File: src/rtl/ftdi_tx_arb_if.sv
// ---------------------------------------------------------------------------
// ftdi_tx_arb_if
// Handshake bundle between two byte-stream sources, the transmit arbiter and
// the FTDI transmit inport.
//   ch0_* / ch1_*   : per-channel valid, data, last (into arbiter), accept (out)
//   outport_*       : valid, data (out of arbiter), accept (into arbiter)
// Modports:
//   slave  - the arbiter's view (consumes channel requests, drives the outport)
//   master - the environment's view (drives channels and FTDI accept)
// ---------------------------------------------------------------------------
interface ftdi_tx_arb_if;
  logic       ch0_valid_i;
  logic [7:0] ch0_data_i;
  logic       ch0_last_i;
  logic       ch0_accept_o;
  logic       ch1_valid_i;
  logic [7:0] ch1_data_i;
  logic       ch1_last_i;
  logic       ch1_accept_o;
  logic       outport_valid_o;
  logic [7:0] outport_data_o;
  logic       outport_accept_i;

  modport slave (
    input  ch0_valid_i, ch0_data_i, ch0_last_i,
    output ch0_accept_o,
    input  ch1_valid_i, ch1_data_i, ch1_last_i,
    output ch1_accept_o,
    output outport_valid_o, outport_data_o,
    input  outport_accept_i
  );

  modport master (
    output ch0_valid_i, ch0_data_i, ch0_last_i,
    input  ch0_accept_o,
    output ch1_valid_i, ch1_data_i, ch1_last_i,
    input  ch1_accept_o,
    input  outport_valid_o, outport_data_o,
    output outport_accept_i
  );
endinterface

File: src/rtl/ftdi_tx_arb.sv
// ---------------------------------------------------------------------------
// ftdi_tx_arb
// Two-channel packet arbiter in front of the FTDI transmit inport. A channel
// wins the port for a whole packet (optionally preceded by a channel header
// byte) and keeps it until its last byte transfers. Round-robin between
// packets; channel 0 wins the first contention after reset.
// Parameters:
//   HDR_EN   - 1: send HDR_BASE|channel before each packet, 0: no header
//   HDR_BASE - header byte base value
// Ports:
//   clk_i    - clock, rising edge
//   rst_ni   - asynchronous active-low reset
//   bus      - ftdi_tx_arb_if.slave (channel requests + FTDI outport)
//   grant_o  - one-hot owning channel, 2'b00 when idle
//   busy_o   - packet in progress
// ---------------------------------------------------------------------------
module ftdi_tx_arb #(
  parameter bit         HDR_EN   = 1'b1,
  parameter logic [7:0] HDR_BASE = 8'hA0
) (
  input  logic               clk_i,
  input  logic               rst_ni,
  ftdi_tx_arb_if.slave       bus,
  output logic [1:0]         grant_o,
  output logic               busy_o
);

  typedef enum logic [1:0] {
    ST_IDLE = 2'd0,
    ST_HDR  = 2'd1,
    ST_DATA = 2'd2
  } state_e;

  state_e     state_r, state_s;
  logic [1:0] grant_r, grant_s;
  logic       last_r,  last_s;     // last-served channel index (last_q)

  logic       sel_ch_s;            // index of the granted channel
  logic       sel_valid_s;
  logic [7:0] sel_data_s;
  logic       sel_last_s;
  logic       pick_s;              // channel chosen when leaving IDLE

  logic       out_valid_s;
  logic [7:0] out_data_s;
  logic       acc0_s;
  logic       acc1_s;

  // Mux the granted channel's request and pick the next winner.
  always_comb begin
    sel_ch_s = grant_r[1];
    if (sel_ch_s) begin
      sel_valid_s = bus.ch1_valid_i;
      sel_data_s  = bus.ch1_data_i;
      sel_last_s  = bus.ch1_last_i;
    end else begin
      sel_valid_s = bus.ch0_valid_i;
      sel_data_s  = bus.ch0_data_i;
      sel_last_s  = bus.ch0_last_i;
    end
    // With both requesting, the channel not served last wins; otherwise the
    // only requester wins (ch1_valid_i alone selects channel 1).
    if (bus.ch0_valid_i && bus.ch1_valid_i) begin
      pick_s = ~last_r;
    end else begin
      pick_s = bus.ch1_valid_i;
    end
  end

  // Next-state, grant and outport/accept decode.
  always_comb begin
    state_s     = state_r;
    grant_s     = grant_r;
    last_s      = last_r;
    out_valid_s = 1'b0;
    out_data_s  = 8'h00;
    acc0_s      = 1'b0;
    acc1_s      = 1'b0;
    case (state_r)
      ST_IDLE: begin
        if (bus.ch0_valid_i || bus.ch1_valid_i) begin
          grant_s = pick_s ? 2'b10 : 2'b01;
          state_s = HDR_EN ? ST_HDR : ST_DATA;
        end else begin
          grant_s = 2'b00;
          state_s = ST_IDLE;
        end
      end
      ST_HDR: begin
        out_valid_s = 1'b1;
        out_data_s  = HDR_BASE | {7'b0000000, sel_ch_s};
        if (bus.outport_accept_i) begin
          state_s = ST_DATA;
        end else begin
          state_s = ST_HDR;
        end
      end
      ST_DATA: begin
        // Zero-latency pass-through; data forced to zero while not valid.
        out_valid_s = sel_valid_s;
        out_data_s  = sel_valid_s ? sel_data_s : 8'h00;
        acc0_s      = ~sel_ch_s & bus.outport_accept_i;
        acc1_s      =  sel_ch_s & bus.outport_accept_i;
        // A valid gap keeps the grant; only a transferred last byte ends it.
        if (sel_valid_s && bus.outport_accept_i && sel_last_s) begin
          state_s = ST_IDLE;
          grant_s = 2'b00;
          last_s  = sel_ch_s;
        end else begin
          state_s = ST_DATA;
        end
      end
      default: begin
        state_s = ST_IDLE;
        grant_s = 2'b00;
      end
    endcase
  end

  // State, grant and last-served pointer registers.
  always_ff @(posedge clk_i or negedge rst_ni) begin
    if (!rst_ni) begin
      state_r <= ST_IDLE;
      grant_r <= 2'b00;
      last_r  <= 1'b1;
    end else begin
      state_r <= state_s;
      grant_r <= grant_s;
      last_r  <= last_s;
    end
  end

  // Drive interface and status outputs.
  always_comb begin
    bus.outport_valid_o = out_valid_s;
    bus.outport_data_o  = out_data_s;
    bus.ch0_accept_o    = acc0_s;
    bus.ch1_accept_o    = acc1_s;
    grant_o             = grant_r;
    busy_o              = (state_r != ST_IDLE);
  end

endmodule

File: src/flat_wrapper.sv
// flat-port wrapper written by rule: the top's interface ports become plain ports
module ftdi_tx_arb_flat 
#(
  parameter bit         HDR_EN   = 1'b1,
  parameter logic [7:0] HDR_BASE = 8'hA0
)
  (clk_i, rst_ni, grant_o, busy_o, bus_ch0_valid_i, bus_ch0_data_i, bus_ch0_last_i, bus_ch0_accept_o, bus_ch1_valid_i, bus_ch1_data_i, bus_ch1_last_i, bus_ch1_accept_o, bus_outport_valid_o, bus_outport_data_o, bus_outport_accept_i);
  ftdi_tx_arb_if bus_i ();
  input  logic clk_i;
  input  logic rst_ni;
  output logic [1:0] grant_o;
  output logic busy_o;
  input wire logic [$bits(bus_i.ch0_valid_i)-1:0] bus_ch0_valid_i;
  input wire logic [$bits(bus_i.ch0_data_i)-1:0] bus_ch0_data_i;
  input wire logic [$bits(bus_i.ch0_last_i)-1:0] bus_ch0_last_i;
  output wire logic [$bits(bus_i.ch0_accept_o)-1:0] bus_ch0_accept_o;
  input wire logic [$bits(bus_i.ch1_valid_i)-1:0] bus_ch1_valid_i;
  input wire logic [$bits(bus_i.ch1_data_i)-1:0] bus_ch1_data_i;
  input wire logic [$bits(bus_i.ch1_last_i)-1:0] bus_ch1_last_i;
  output wire logic [$bits(bus_i.ch1_accept_o)-1:0] bus_ch1_accept_o;
  output wire logic [$bits(bus_i.outport_valid_o)-1:0] bus_outport_valid_o;
  output wire logic [$bits(bus_i.outport_data_o)-1:0] bus_outport_data_o;
  input wire logic [$bits(bus_i.outport_accept_i)-1:0] bus_outport_accept_i;
  assign bus_i.ch0_valid_i = bus_ch0_valid_i;
  assign bus_i.ch0_data_i = bus_ch0_data_i;
  assign bus_i.ch0_last_i = bus_ch0_last_i;
  assign bus_ch0_accept_o = bus_i.ch0_accept_o;
  assign bus_i.ch1_valid_i = bus_ch1_valid_i;
  assign bus_i.ch1_data_i = bus_ch1_data_i;
  assign bus_i.ch1_last_i = bus_ch1_last_i;
  assign bus_ch1_accept_o = bus_i.ch1_accept_o;
  assign bus_outport_valid_o = bus_i.outport_valid_o;
  assign bus_outport_data_o = bus_i.outport_data_o;
  assign bus_i.outport_accept_i = bus_outport_accept_i;
  ftdi_tx_arb #(.HDR_EN(HDR_EN), .HDR_BASE(HDR_BASE)) u_core (.clk_i(clk_i), .rst_ni(rst_ni), .bus(bus_i), .grant_o(grant_o), .busy_o(busy_o));
endmodule
File: config.mk
export PLATFORM = asap7
export DESIGN_NAME = ftdi_tx_arb_flat
export DESIGN_NICKNAME = d
export VERILOG_FILES = /design/src/rtl/ftdi_tx_arb_if.sv /design/src/rtl/ftdi_tx_arb.sv /design/src/flat_wrapper.sv
export SDC_FILE = /design/constraint.sdc
export NUM_CORES = 1
export LEC_CHECK = 0
export ABC_AREA = 1
export BUFFER_PORTS_ARGS = -buffer_cell BUFx3_ASAP7_75t_R
export CAP_MARGIN = 20
export CORE_MARGIN = 2
export CORE_UTILIZATION = 40
export CORNER = WC
export DETAILED_ROUTE_END_ITERATION = 7
export PLACE_DENSITY = 0.84
export SYNTH_ARGS = -nofsm -noshare
export SYNTH_HDL_FRONTEND = slang
export SYNTH_SLANG_ARGS = --single-unit
File: constraint.sdc
# times in ps, capacitances in fF
create_clock -name clk_i -period 305 [get_ports clk_i]
set_input_delay 15.25 -clock clk_i [delete_from_list [all_inputs] [get_ports clk_i]]
set_output_delay 15.25 -clock clk_i [all_outputs]
set_load 1 [all_outputs]
-- Yosys cells after proc, flatten, opt, wreduce, memory -nomap -nowiden
Cells that the tools add are included.
- flip-flop bits (word level): 5
- bits of input ports: 23
- word-level logic and storage cells: 36
- equal/unequal tests: 3
- mux-type cells: 17
- bitwise logic cells: 5
- reduce and logical (&&, ||, !) cells: 8
- operators by type and width (cell ; count):
    8-bit 2-to-1 mux ; 2
    8-bit case mux with 2 select lines ; 1
    2-bit case mux with 3 select lines ; 2
    2-bit 2-to-1 mux ; 5
    1-bit 2-to-1 mux ; 6
    2-bit AND reduction ; 2
    1-bit logical AND ; 3
    1-bit NOT ; 3
    1-bit bitwise AND ; 2
    2-bit by 1-bit equality test with 1-bit output (second input constant) ; 1
    2-bit equality test (second input constant) ; 1
    2-bit zero test ; 1
    2-bit by 1-bit inequality test with 1-bit output (second input constant) ; 1
    1-bit case mux with 2 select lines ; 1
    2-bit nonzero test ; 1
    1-bit logical OR ; 1

-- Logic depth before layout (Yosys ltp)
Gate-level depths: netlist (run 1).
- word-level depth: 5
- depth in mapped cells: 6
- depth with buffers taken out: 6

-- Least setup slack after synthesis (run 1)
No wires, ideal clock.
- kind: register to register
- start: reg u_core.grant_r[1], in the netlist u_core.grant_o[1]
- end: reg u_core.grant_r[1], in the netlist u_core.grant_o[1]
- setup time: 36.0 ps
- arrival: 268.0 ps
- required time: 269.0 ps
- path slack: 0.9 ps
- stages on the path, launching flop included: 6
- path through: DFFASRHQNx1 > NAND2x1 > AOI21x1 > AOI21x1 > OAI21x1 > NAND2x1
- word-level cells in the longest chain between the ends: 5
- ends and longest elaborated chain (item ; line ; source):
    start: declaration ; ftdi_tx_arb.sv:35 ; logic [1:0] grant_r, grant_s;
    start signal: assignment ; ftdi_tx_arb.sv:128 ; grant_r <= grant_s;
    1-bit 2-to-1 mux ; ftdi_tx_arb.sv:52 ; if (sel_ch_s) begin
    1-bit logical AND ; ftdi_tx_arb.sv:105 ; if (sel_valid_s && bus.outport_accept_i && sel_last_s) begin
    1-bit logical AND * ; ftdi_tx_arb.sv:105 ;
    2-bit by 1-bit inequality test with 1-bit output (no line) * ; - ;
    2-bit AND reduction (no line) * ; - ;
Mark *: on every way between the ends. The rest lies on a longest branch, timed or not.
A chain may end at the register's enable or synchronous reset.

-- Worst setup path after layout (run 1)
- start: reg u_core.grant_r[1], in the netlist u_core.grant_o[1]
- end: out bus_outport_data_o[3]
- word-level cells in the longest chain between the ends: 3
- ends and longest elaborated chain (item ; line ; source):
    8-bit 2-to-1 mux / 1-bit 2-to-1 mux (equally long branches) ; ftdi_tx_arb.sv:52 ;
    8-bit 2-to-1 mux * ; ftdi_tx_arb.sv:101 ; out_data_s = sel_valid_s ? sel_data_s : 8'h00;
    8-bit case mux with 2 select lines * ; ftdi_tx_arb.sv:79 ; case (state_r)
    end: declaration ; flat_wrapper.sv:22 ; output wire logic [$bits(bus_i.outport_data_o)-1:0] bus_outport_data_o;
Marked as above.

==> results.rst, run 1 <==
.. list-table::
   :header-rows: 1

   * - Metric
     - Value
   * - Combinational share of power
     - between 70 and 80%
   * - Peak fanout along the critical path
     - 5
   * - Type of the worst setup path
     - register to output port
   * - Clock network fraction of total power
     - 8.6%
   * - Final nets
     - between 150 and 200
   * - Routed wire length per instance
     - ~1.7 um
   * - M2 Usage GRT
     - 7.53%
   * - Total core area
     - 17.7 um^2
   * - Total placed cells including tap cells
     - 148
   * - Data required time of the worst path
     - between 200 and 300 ps
   * - Number of buffer cells added on primary ports
     - 36
   * - Cell type with the highest aggregate area in the netlist
     - DFFASRHQNx1_ASAP7_75t_R
   * - Switching part of the total
     - about 41%
   * - Main flop type after synthesis
     - DFFASRHQNx1_ASAP7_75t_R
   * - Area fraction of the dominant cell type after synthesis
     - 23.8%
   * - Area enclosed by the die boundary
     - 71.6 um^2
   * - Type of origin of the critical path
     - register
   * - Count of pins on the block boundary
     - 37
   * - Estimated wirelength of the detail-placed design
     - between 200 and 250 um
   * - Start of the worst register-to-register path
     - u_core.grant_o[1]
   * - Worst-path cell chain
     - BUFx3 > BUFx2 > AND2x2 > AO21x1 > AND3x1 > BUFx3
   * - Number of fill cells
     - 84
   * - TritonCTS Buffers
     - 3
   * - Synth Instances
     - 69
   * - Worst-path cell with the longest stage delay
     - DFFASRHQNx1_ASAP7_75t_R
   * - Area of the mapped netlist
     - 7.96 um^2
   * - Hold_sp
     - bus_ch1_valid_i
   * - Top cells by area, synth
     - DFFASRHQNx1_ASAP7_75t_R 24%, AO21x1_ASAP7_75t_R 9.9%, NAND2x2_ASAP7_75t_R 9.2%
   * - Starting density of the core
     - between 40% and 50%
   * - M3 GRT Util
     - around a tenth
   * - Clock tree from TritonCTS
     - built
   * - Y dimension of the die
     - 8.46 um
   * - Global route hottest layer
     - M3
   * - Most frequent cell on the critical path
     - BUFx3_ASAP7_75t_R
   * - Total area of sequential cells
     - 1.90 um^2
   * - Launch point of the worst path
     - u_core.grant_o[1]
   * - Pin count of the biggest net entering global routing
     - 10
   * - Cell area after layout
     - 14.6 um^2
   * - Final wirelength
     - 277 um
   * - Setup repair after global routing missed its margin
     - true
   * - Cell area power density
     - 13500 mW/mm^2
   * - DRT iter0 DRCs
     - 10
   * - Combined area of the multi-input logic cells
     - about 5.5 um^2
   * - Most common cell after layout, fill and taps aside
     - BUFx3_ASAP7_75t_R
   * - Number of standard cells in the final layout excluding fillers
     - 164
   * - Final weighted congestion of routability-driven global placement
     - roughly 0.5
   * - First-pass detailed-route iteration total
     - 2
   * - Final worst-path cycle share
     - 121%
   * - Largest vdd supply drop
     - 0.00478 V
   * - Number of sinks handled by clock tree synthesis
     - 5
   * - Commonest cells after routing, fill and taps aside
     - 40 x BUFx3_ASAP7_75t_R, 17 x BUFx2_ASAP7_75t_R, 9 x AO21x1_ASAP7_75t_R
   * - Worst hold-check path type
     - input port to register
   * - Final critical path time including I/O delays and setup
     - 369 ps
   * - Maximum level of the CTS H-tree
     - 1
   * - Total Routing Usage GR
     - 4.88%
   * - Slew of the pin with the lowest slew margin
     - 74.0 ps
   * - Final number of max-transition violations
     - 0
   * - Part of the power in registers
     - 16.0%
   * - Synthesized flop and latch total
     - 5
   * - Max Root-Sink Buffers
     - 2
   * - Placement Cell Area
     - 12.9 um^2
   * - Run status
     - complete, but fails checks
   * - Worst slew margin relative to its limit
     - 76.9%
   * - Largest stage delay on the critical path
     - 96 ps
   * - Failing checks
     - setup timing
   * - Global-route track usage on M4
     - 1.71%
   * - Final setup skew
     - 2.78 ps
   * - Signed area change from the synthesized netlist to the final layout
     - 82.8%
   * - Via count normalized by instance count
     - 5.44
   * - Sequential-to-total area share from yosys stat
     - 23.8%
   * - Clock Latency Late Sink
     - 53 ps
   * - Critical Path AT
     - approximately 350 ps
   * - Cell at the root of the clock tree
     - BUFx2_ASAP7_75t_R
   * - Wire length of the first global-routing pass
     - 426 um
   * - Final setup violation count
     - 15
   * - Cell-internal power
     - about 0.12 mW
   * - Bufs and invs on worst path
     - 3
   * - Remaining number of nets flagged by the antenna check after routing
     - 0
   * - Psw
     - 0.0806 mW
   * - Synth warnings
     - 1
   * - LEAKAGE
     - 192 nW
   * - Distinct cell type count of the synthesized netlist
     - 20
   * - Clock-pin slew of the registers on the worst-case setup and hold paths
     - a little over 20 ps
   * - Fmax
     - 2.71 GHz
   * - Routed via count
     - 892
   * - Cell family with the largest share of critical-path delay
     - buffers and inverters
   * - Final hold violations
     - 0
   * - Max Cap Violations
     - 0
   * - X dimension of the die
     - 8.46 um
   * - Kind of end point of the critical path
     - output port
   * - Slack of the critical path
     - -64.4 ps
   * - Syn Area/Cell
     - approximately 0.12 um^2
   * - Worst hold slack across all endpoints
     - 14.1 ps
   * - Row cnt
     - 15
   * - Antenna cells
     - 0
   * - Async SR Flop Fraction
     - 100%
   * - Drc violations
     - 0
   * - Final design utilization
     - about 82%
   * - Fraction of final layout cells with drive strength greater than 1
     - 64.9%
   * - Number of global-route vias before repair
     - 914
   * - Overall overflow remaining after global route
     - 0
[path summary, 6_finish.rpt]
kind                                    endpoint  cells past startpoint  slack (ps)
max                        bus_outport_data_o[3]                      6         -64
min                            u_core.grant_o[0]                      4          14
max reg2reg                    u_core.grant_o[0]                      9         -39
min reg2reg                        u_core.last_r                      1          89
max in group asynchronous          u_core.last_r                      4         245
min in group asynchronous      u_core.state_r[0]                      4          25
[stage by stage]
stage          setup WS, ps  TNS, ps  power [mW]
2_1_floorplan         0.932        0       0.111
3_3_place_gp          0.102        0       0.157
3_5_place_dp          -9.17    -51.5       0.160
4_1_cts               -60.8     -586       0.193
5_1_grt               -75.7     -881       0.205
6_report              -64.4     -698       0.196
[layout make-up]
class | count | area share [%]
Tap cell | 30 | 6.01
Sequential cell | 5 | 13.0
Multi-Input combinational cell | 52 | 37.8
Timing Repair Buffer | 59 | 36.4
Clock buffer | 4 | 2.00
Tie cell | 5 | 1.50
Inverter | 9 | 3.31
[registers in the layout (all words and copies together) (netlist names)]
name            cells
u_core.grant_o      2
u_core.state_r      2
u_core.last_r       1
[synthesized netlist by cell type, drive strengths merged, types with 2 or more instances]
library cell and count:
INV 9, AOI21 3, OAI21 5, AO21 9, AND3 6, BUF 2
OA21 2, NOR2 4, NAND2 11, AND2 8, DFFASRHQN 5
[metal layers]
layer  share of wire [%]  wire (um)
M7                     0          0
M2                    27         74
M5                    11         31
M4                    10         28
M6                     0          0
M3                    51        142
[worst min-delay path: stages]
cell,delay [ps]
BUFx3_ASAP7_75t_R,23
OAI21x1_ASAP7_75t_R,14
NAND2x1_ASAP7_75t_R,21
NAND2x1_ASAP7_75t_R,16
[power by group through the flow]
stage	clock network [mW]	registers [mW]	logic, mW
final	0.0169	0.0313	0.148
after detailed placement	0	0.0317	0.128
after global placement	0	0.0311	0.126
after floorplan	0	0.0332	0.0774
after global routing	0.0178	0.0318	0.155
after CTS	0.0170	0.0314	0.145
[logic make-up (layout without fill, tap and decap cells)]
| group | count (synthesis) | count (layout) | synth area share (%) |
|---|---|---|---|
| AND/OR/NAND/NOR | 31 | 31 | 40.1 |
| AO/OA/AOI/OAI | 21 | 21 | 27.5 |
| buffers and inverters | 11 | 72 | 8.06 |
| flip-flops | 5 | 5 | 23.8 |
| other | 1 | 5 | 0.549 |
[what timing repair did]
item,4_1_cts,5_1_grt
hold buffers,4,0
gates resized for setup,11,1
hold endpoints to repair,6,0
pin swaps,5,6
endpoints found under the setup margin,13,15
setup buffers,6,3
(Power assumes the default switching activity.)
==> run 2, diff against run 1 <==
- ABC_AREA: 1 -> 0
- CORE_UTILIZATION: 40 -> 39
==> run 2 against run 1 <==
Compared with the run above: the run still ends with setup timing unresolved; final area decreased by 11%; wire length decreased by 7.9%; non-clock buffer count decreased by 12; register-to-register slack improved by 27 ps; via count decreased by 4.1%; final cell count decreased by 8.5%; core utilization decreased by 8.3 points; clock power about the same; clock skew increased by 0.67 ps; combinational power decreased by 12%; critical path type unchanged; critical endpoint is now bus_outport_data_o[5]; largest power group unchanged; highest routed layer unchanged.
==> results.rst, run 2 <==
.. list-table::
   :header-rows: 1

   * - Metric
     - Value
   * - Data required time of the worst path
     - 290 ps (about the same)
   * - Synth Instances
     - 68 (-1.4%)
   * - Main flop type after synthesis
     - DFFASRHQNx1_ASAP7_75t_R
   * - Distinct cell type count of the synthesized netlist
     - 22 (+10%)
   * - Syn Area/Cell
     - 0.112 um^2 (-3.0%)
   * - First-pass detailed-route iteration total
     - 4 (+2)
   * - Most common cell after layout, fill and taps aside
     - BUFx3_ASAP7_75t_R
   * - Top cells by area, synth
     - DFFASRHQNx1_ASAP7_75t_R 25%, AND2x2_ASAP7_75t_R 14%, AO21x1_ASAP7_75t_R 11%
   * - Routed wire length per instance
     - 1.70 um (+0.65%)
   * - Sequential-to-total area share from yosys stat
     - 24.9% (+1.1 points)
   * - Max Cap Violations
     - 0 (unchanged)
   * - Cell area power density
     - 13700 mW/mm^2 (+1.4%)
   * - Type of the worst setup path
     - register to output port
   * - Cell family with the largest share of critical-path delay
     - flip-flops
   * - Fraction of final layout cells with drive strength greater than 1
     - 60.0% (-4.9 points)
   * - TritonCTS Buffers
     - 3 (unchanged)
   * - Commonest cells in the netlist
     - 12 x AND2x2_ASAP7_75t_R, 10 x AO21x1_ASAP7_75t_R, 8 x AND3x1_ASAP7_75t_R
   * - Remaining number of nets flagged by the antenna check after routing
     - 0 (unchanged)
   * - LEAKAGE
     - 169 nW (-12%)
   * - Final worst-path cycle share
     - 117% (-4.0 points)
   * - Failing checks
     - setup timing
   * - Area enclosed by the die boundary
     - 70.8 um^2 (-1.0%)
   * - Depth of the most critical reg-to-reg path
     - 5 (-4)
   * - Start of the worst register-to-register path
     - u_core.grant_o[1]
   * - Type of origin of the critical path
     - register
   * - Total Routing Usage GR
     - 4.34% (-0.54 points)
   * - Number of sinks handled by clock tree synthesis
     - 5 (unchanged)
   * - Worst-path cell with the longest stage delay
     - DFFASRHQNx1_ASAP7_75t_R
   * - Starting density of the core
     - 43.5% (-1.4 points)
   * - Final setup skew
     - 3.45 ps (+0.670 ps)
   * - Most instantiated library cell after synthesis
     - AND2x2_ASAP7_75t_R
   * - Area fraction of the dominant cell type after synthesis
     - 24.9% (+1.1 points)
   * - Drc violations
     - 0 (unchanged)
   * - Cell-internal power
     - 0.109 mW (-5.6%)
   * - Largest vdd supply drop
     - 0.00474 V (-0.75%)
   * - Worst hold-check path type
     - input port to asynchronous set/reset pin
   * - Clock-pin slew of the registers on the worst-case setup and hold paths
     - 21 ps (about the same)
   * - Switching part of the total
     - 38.3% (-2.8 points)
   * - Bufs and invs on worst path
     - 2 (-1)
   * - Commonest cells after routing, fill and taps aside
     - 40 x BUFx3_ASAP7_75t_R, 10 x AO21x1_ASAP7_75t_R, 10 x BUFx2_ASAP7_75t_R
   * - Run status
     - complete, but fails checks
   * - Max Root-Sink Buffers
     - 2 (unchanged)
   * - Slack of the critical path
     - -52.3 ps (+12.1 ps)
   * - Number of fill cells
     - 114 (+36%)
   * - Most frequent cell on the critical path
     - BUFx3_ASAP7_75t_R
   * - Async SR Flop Fraction
     - 100% (unchanged)
   * - Count of pins on the block boundary
     - 37 (unchanged)
   * - Pin count of the biggest net entering global routing
     - 11 (+1)
   * - Routed via count
     - 855 (-4.1%)
   * - Largest stage delay on the critical path
     - 110 ps (+14 ps)
   * - Worst-path cell chain
     - BUFx3 > AND2x4 > AO21x1 > AO21x2 > BUFx3
   * - Setup repair after global routing missed its margin
     - true
   * - Total core area
     - 17.5 um^2 (-1.2%)
   * - Peak fanout along the critical path
     - 8 (+3)
   * - X dimension of the die
     - 8.42 um (-0.52%)
   * - Number of buffer cells added on primary ports
     - 36 (unchanged)
   * - Psw
     - 0.0675 mW (-16%)
   * - Final nets
     - 144 (-8.9%)
   * - Worst reg2reg endpoint
     - u_core.grant_o[0]
   * - Estimated wirelength of the detail-placed design
     - 214 um (-5.9%)
   * - Overall overflow remaining after global route
     - 0 (unchanged)
   * - Number of global-route vias before repair
     - 834 (-8.8%)
   * - DRT iter0 DRCs
     - 17 (+7)
   * - Final hold violations
     - 0 (unchanged)
   * - Combinational share of power
     - 73.9% (-1.5 points)
   * - Fmax
     - 2.80 GHz (+3.4%)
   * - Final critical path time including I/O delays and setup
     - 357 ps (-12.1 ps)
   * - Synth warnings
     - 1 (unchanged)
   * - Worst slew margin relative to its limit
     - 80.3% (+3.4 points)
   * - Antenna cells
     - 0 (unchanged)
   * - Final number of max-transition violations
     - 0 (unchanged)
   * - Final setup violation count
     - 12 (-3)
   * - Final wirelength
     - 255 um (-7.9%)
   * - Clock network fraction of total power
     - 9.4% (+0.8 points)
   * - Cell type with the highest aggregate area in the netlist
     - DFFASRHQNx1_ASAP7_75t_R
   * - Synthesized flop and latch total
     - 5 (unchanged)
   * - Register-to-Register Setup Slack
     - -12 ps (+27 ps)
   * - Cell at the root of the clock tree
     - BUFx2_ASAP7_75t_R
   * - Signed area change from the synthesized netlist to the final layout
     - 69.7%
   * - Worst hold slack across all endpoints
     - 2.23 ps (-11.9 ps)
   * - Post-route setup TNS
     - -434 ps (+263 ps)
   * - Clock Latency Late Sink
     - 52 ps (about the same)
   * - Final design utilization
     - 73.8% (-8.3 points)
   * - Row cnt
     - 15 (unchanged)
   * - Y dimension of the die
     - 8.42 um (-0.52%)
   * - Critical Path AT
     - 342 ps (-12 ps)
   * - Part of the power in registers
     - 16.7% (+0.7 points)
   * - Clock tree from TritonCTS
     - built
   * - Via count normalized by instance count
     - 5.70 (+4.8%)
   * - Wire length of the first global-routing pass
     - 387 um (-9.2%)
   * - Final weighted congestion of routability-driven global placement
     - 0.495 (-0.88%)
   * - Kind of end point of the critical path
     - output port
   * - Maximum level of the CTS H-tree
     - 1 (unchanged)
   * - Slew of the pin with the lowest slew margin
     - 63.1 ps (-10.9 ps)
   * - Area of the mapped netlist
     - 7.61 um^2 (-4.4%)
[run 2: changes by cell type after synthesis, moves of 3 or more]
cell                 before  now
AND2x2_ASAP7_75t_R        8   12
OAI21x1_ASAP7_75t_R       5    1
NAND2x2_ASAP7_75t_R       5    0
AO21x2_ASAP7_75t_R        0    3
[run 2: routing by layer]
metal / global-route usage, % / wire length (um)
M7: 0 / 0
M6: 0 / 0
M5: 3.47 / 27
M4: 1.12 / 21
M3: 8.82 / 127
M2: 7.82 / 79
[run 2: final cells by class]
class / instances / area (um^2) / share of cell area, %
Multi-Input combinational cell: 52 / 5.22 / 40.4
Inverter: 7 / 0.335 / 2.60
Clock buffer: 4 / 0.292 / 2.26
Sequential cell: 5 / 1.90 / 14.7
Timing Repair Buffer: 47 / 4.08 / 31.6
Tie cell: 5 / 0.219 / 1.69
Tap cell: 30 / 0.875 / 6.77
[run 2: worst max path at each step]
stage | start | end | slack, ps | cells past startpoint
after floorplan | u_core.grant_o[1] | u_core.grant_o[0] | 3 | 5
after global placement | u_core.grant_o[1] | bus_outport_data_o[5] | 6 | 5
after detailed placement | u_core.grant_o[1] | bus_outport_data_o[5] | -0.8 | 5
after CTS | u_core.grant_o[1] | bus_outport_data_o[5] | -52 | 5
after global routing | u_core.grant_o[1] | bus_outport_data_o[5] | -60 | 5
final | u_core.grant_o[1] | bus_outport_data_o[5] | -52 | 5
[run 2: power groups by stage]
stage / logic, mW / clock network (mW) / registers, mW
2_1_floorplan: 0.0806 / 0 / 0.0299
3_3_place_gp: 0.121 / 0 / 0.0285
3_5_place_dp: 0.122 / 0 / 0.0290
4_1_cts: 0.125 / 0.0167 / 0.0287
5_1_grt: 0.137 / 0.0172 / 0.0297
6_report: 0.130 / 0.0166 / 0.0294
[run 2: tightest hold or removal path, delay by kind of cell]
family,cells,cell delay (ps)
buffers and inverters,3,77
[run 2: stage by stage]
| stage | std cells | setup WS, ps | total power [mW] | instance area (um^2) |
|---|---|---|---|---|
| global placement | 141 | 5.57 | 0.150 | 12.0 |
| floorplan | 72 | 2.68 | 0.110 | 7.79 |
| CTS | 148 | -51.8 | 0.170 | 12.6 |
| detailed placement | 141 | -0.807 | 0.151 | 12.0 |
| global route | 150 | -60.4 | 0.183 | 12.9 |
| finish | 150 | -52.3 | 0.176 | 12.9 |
[run 2: logic make-up after synthesis]
| logic type | Yosys count | share of synthesized area [%] |
|---|---|---|
| AOI/OAI and AO/OA | 24 | 33.1 |
| and+or+nand+nor | 28 | 33.1 |
| buffers and inverters | 10 | 8.24 |
| DFF | 5 | 24.9 |
| other | 1 | 0.575 |
[run 2: repair_timing]
action / in CTS / in global routing
endpoints found under the hold margin: 6 / 0
setup buffers: 0 / 2
hold buffers: 3 / 0
gates resized for setup: 2 / 5
pin swaps: 3 / 1
setup endpoints to repair: 11 / 11
==> run 3, diff against run 2 <==
- SKIP_LAST_GASP: not set -> 1
==> run 3 against run 2 <==
Compared with the run above: the run still ends with setup timing unresolved; final area down 0.23%; via count up 0.23%; final cell count unchanged; non-clock buffer count unchanged; flip-flop and latch count unchanged; sequential power about the same; die area unchanged; wire length up 0.39%; core utilization down 0.17 points; setup slack worse by 0.48 ps; worst hold slack worse by 0.11 ps; critical path depth unchanged.
==> results.rst, run 3 (synthesis results as in run 2) <==
.. list-table::
   :header-rows: 1

   * - Metric
     - Value
   * - Final hold violations
     - 0 (unchanged)
   * - Fmax
     - 2.79 GHz (-0.13%)
   * - Clock tree from TritonCTS
     - built
   * - Slack of the critical path
     - -52.8 ps (-0.476 ps)
   * - Worst Setup Slack post-DPL
     - -0.807 ps (unchanged)
   * - Pin count of the biggest net entering global routing
     - 11 (unchanged)
   * - Bufs and invs on worst path
     - 2 (unchanged)
   * - Number of global-route vias before repair
     - 835 (+0.12%)
   * - Placement Cell Area
     - 12.0 um^2 (unchanged)
   * - Worst-path cell chain
     - BUFx3 > AND2x4 > AO21x1 > AO21x2 > BUFx3
   * - Peak fanout along the critical path
     - 8 (unchanged)
   * - Signed area change from the synthesized netlist to the final layout
     - 69.3%
   * - Drc violations
     - 0 (unchanged)
   * - Max Cap Violations
     - 0 (unchanged)
   * - Row cnt
     - 15 (unchanged)
   * - Most common cell after layout, fill and taps aside
     - BUFx3_ASAP7_75t_R
   * - Worst-path cell with the longest stage delay
     - DFFASRHQNx1_ASAP7_75t_R
   * - Largest stage delay on the critical path
     - 110 ps (about the same)
   * - Commonest cells after routing, fill and taps aside
     - 38 x BUFx3_ASAP7_75t_R, 12 x BUFx2_ASAP7_75t_R, 10 x AO21x1_ASAP7_75t_R
   * - DRT iter0 DRCs
     - 10 (-7)
   * - Final nets
     - 144 (unchanged)
   * - TritonCTS Buffers
     - 3 (unchanged)
   * - M4 layer wire length in the routed design
     - 19 um (-9.5%)
   * - Type of the worst setup path
     - register to output port
   * - Cell at the root of the clock tree
     - BUFx2_ASAP7_75t_R
   * - Final setup violation count
     - 12 (unchanged)
   * - Final worst-path cycle share
     - 117% (+0.16 points)
   * - Worst hold-check path type
     - input port to asynchronous set/reset pin
   * - Cell area after layout
     - 12.9 um^2 (-0.23%)
   * - Maximum level of the CTS H-tree
     - 1 (unchanged)
   * - Final critical path time including I/O delays and setup
     - 358 ps (+0.476 ps)
   * - Wire length the detailed router placed on M2
     - 82 um (+3.8%)
   * - Part of the power in registers
     - 16.8% (about the same)
   * - Clock Latency Late Sink
     - 53 ps (about the same)
   * - Number of buffer cells added on primary ports
     - 36 (unchanged)
   * - Cell family with the largest share of critical-path delay
     - flip-flops
   * - Slew of the pin with the lowest slew margin
     - 63.4 ps (+0.245 ps)
   * - Via count normalized by instance count
     - 5.71 (+0.23%)
   * - Final wirelength
     - 256 um (+0.39%)
   * - Switching part of the total
     - 38.5% (+0.20 points)
   * - Register-to-Register Setup Slack
     - -16 ps (-3 ps)
   * - Overall overflow remaining after global route
     - 0 (unchanged)
   * - Estimated wirelength of the detail-placed design
     - 214 um (unchanged)
   * - Clock-pin slew of the registers on the worst-case setup and hold paths
     - 21 ps (about the same)
   * - Count of pins on the block boundary
     - 37 (unchanged)
   * - Routed wire length per instance
     - 1.71 um (+0.39%)
   * - Failing checks
     - setup timing
   * - Remaining number of nets flagged by the antenna check after routing
     - 0 (unchanged)
   * - Clock network fraction of total power
     - 9.5% (about the same)
   * - Most frequent cell on the critical path
     - BUFx3_ASAP7_75t_R
   * - Critical Path AT
     - 343 ps (about the same)
   * - Total Routing Usage GR
     - 4.34% (unchanged)
   * - X dimension of the die
     - 8.42 um (unchanged)
   * - Starting density of the core
     - 43.5% (unchanged)
   * - Routed via count
     - 857 (+0.23%)
   * - Final setup skew
     - 3.42 ps (-0.0373 ps)
   * - Antenna cells
     - 0 (unchanged)
   * - Psw
     - 0.0674 mW (-0.22%)
   * - Setup repair after global routing missed its margin
     - true
   * - Number of sinks handled by clock tree synthesis
     - 5 (unchanged)
   * - Fraction of final layout cells with drive strength greater than 1
     - 60.0% (unchanged)
   * - Top Metal Used
     - M5
   * - Wire length of the first global-routing pass
     - 387 um (unchanged)
   * - LEAKAGE
     - 168 nW (-0.74%)
   * - Combinational share of power
     - 73.7% (-0.2 points)
   * - Cell area power density
     - 13600 mW/mm^2 (-0.50%)
   * - Final number of max-transition violations
     - 0 (unchanged)
   * - Max Root-Sink Buffers
     - 2 (unchanged)
   * - Worst slew margin relative to its limit
     - 80.2% (about the same)
   * - Post-route setup TNS
     - -442 ps (-7.33 ps)
   * - Total core area
     - 17.5 um^2 (unchanged)
   * - Final weighted congestion of routability-driven global placement
     - 0.495 (unchanged)
   * - Kind of end point of the critical path
     - output port
   * - Cell-internal power
     - 0.108 mW (-1.0%)
   * - Area enclosed by the die boundary
     - 70.8 um^2 (unchanged)
   * - Number of fill cells
     - 116 (+1.8%)
   * - Largest vdd supply drop
     - 0.00472 V (-0.43%)
   * - WL M3
     - 126 um (-0.79%)
   * - First-pass detailed-route iteration total
     - 4 (unchanged)
   * - Type of origin of the critical path
     - register
   * - Data required time of the worst path
     - 290 ps (about the same)
   * - Y dimension of the die
     - 8.42 um (unchanged)
   * - Run status
     - complete, but fails checks
## run 3: changes by cell type in the layout (fill, tap and decap cells not counted)
cell | previous run | this run
BUFx3_ASAP7_75t_R | 40 | 38
BUFx2_ASAP7_75t_R | 10 | 12
## run 3: path summary, 6_finish.rpt
kind | startpoint | to | cells past startpoint
worst min register to register | u_core.grant_o[0] | u_core.grant_o[0] | 1
max in group asynchronous | rst_ni | u_core.last_r | 3
min in group clk_i | bus_outport_accept_i | u_core.state_r[1] | 3
worst min-delay path | rst_ni | u_core.grant_o[1] | 3
worst max-delay path | u_core.grant_o[1] | bus_outport_data_o[5] | 5
worst max register to register | u_core.grant_o[1] | u_core.grant_o[0] | 5
## run 3: routing by layer
layer	track usage, %	vias to the layer above
M1	-	336
M2	7.82	431
M3	8.82	62
M4	1.12	28
M5	3.47	0
M6	0	0
M7	0	-
## run 3: power by group through the flow
stage	clock network [mW]	registers (mW)	logic, mW
4_1_cts	0.0167	0.0287	0.125
5_1_grt	0.0172	0.0297	0.135
2_1_floorplan	0	0.0299	0.0806
6_report	0.0166	0.0293	0.129
3_3_place_gp	0	0.0285	0.121
3_5_place_dp	0	0.0290	0.122
## run 3: area by class of cell
cell class                      instances  area [um^2]  share of cell area, %
Clock buffer                            4        0.292                   2.26
Inverter                                7        0.335                   2.60
Multi-Input combinational cell         52         5.22                   40.5
Sequential cell                         5         1.90                   14.7
Tap cell                               30        0.875                   6.79
Tie cell                                5        0.219                   1.70
Timing Repair Buffer                   47         4.05                   31.4
## run 3: timing repair
item | in CTS | in global routing
pin swaps | 3 | 1
hold buffers | 3 | 0
gates cloned | 0 | 0
hold endpoints to repair | 6 | 0
setup buffers | 0 | 2
endpoints found under the setup margin | 11 | 11
resized for setup | 2 | 3
## run 3: worst register-to-register path, stage by stage, from the launching register on
cell	delay, ps
DFFASRHQNx1_ASAP7_75t_R	103
INVx2_ASAP7_75t_R	30
BUFx2_ASAP7_75t_R	39
AO32x1_ASAP7_75t_R	50
OA21x2_ASAP7_75t_R	42
OAI22x1_ASAP7_75t_R	20
## run 3: through the flow
stage	utilization, %	power, mW	std cells	hold slack [ps]
final	73.7	0.175	150	2.12
after CTS	72.1	0.170	148	0.723
after global routing	73.7	0.182	150	3.67
after detailed placement	68.8	0.151	141	5.94
after floorplan	-	0.110	72	-27.6
after global placement	68.8	0.150	141	5.43
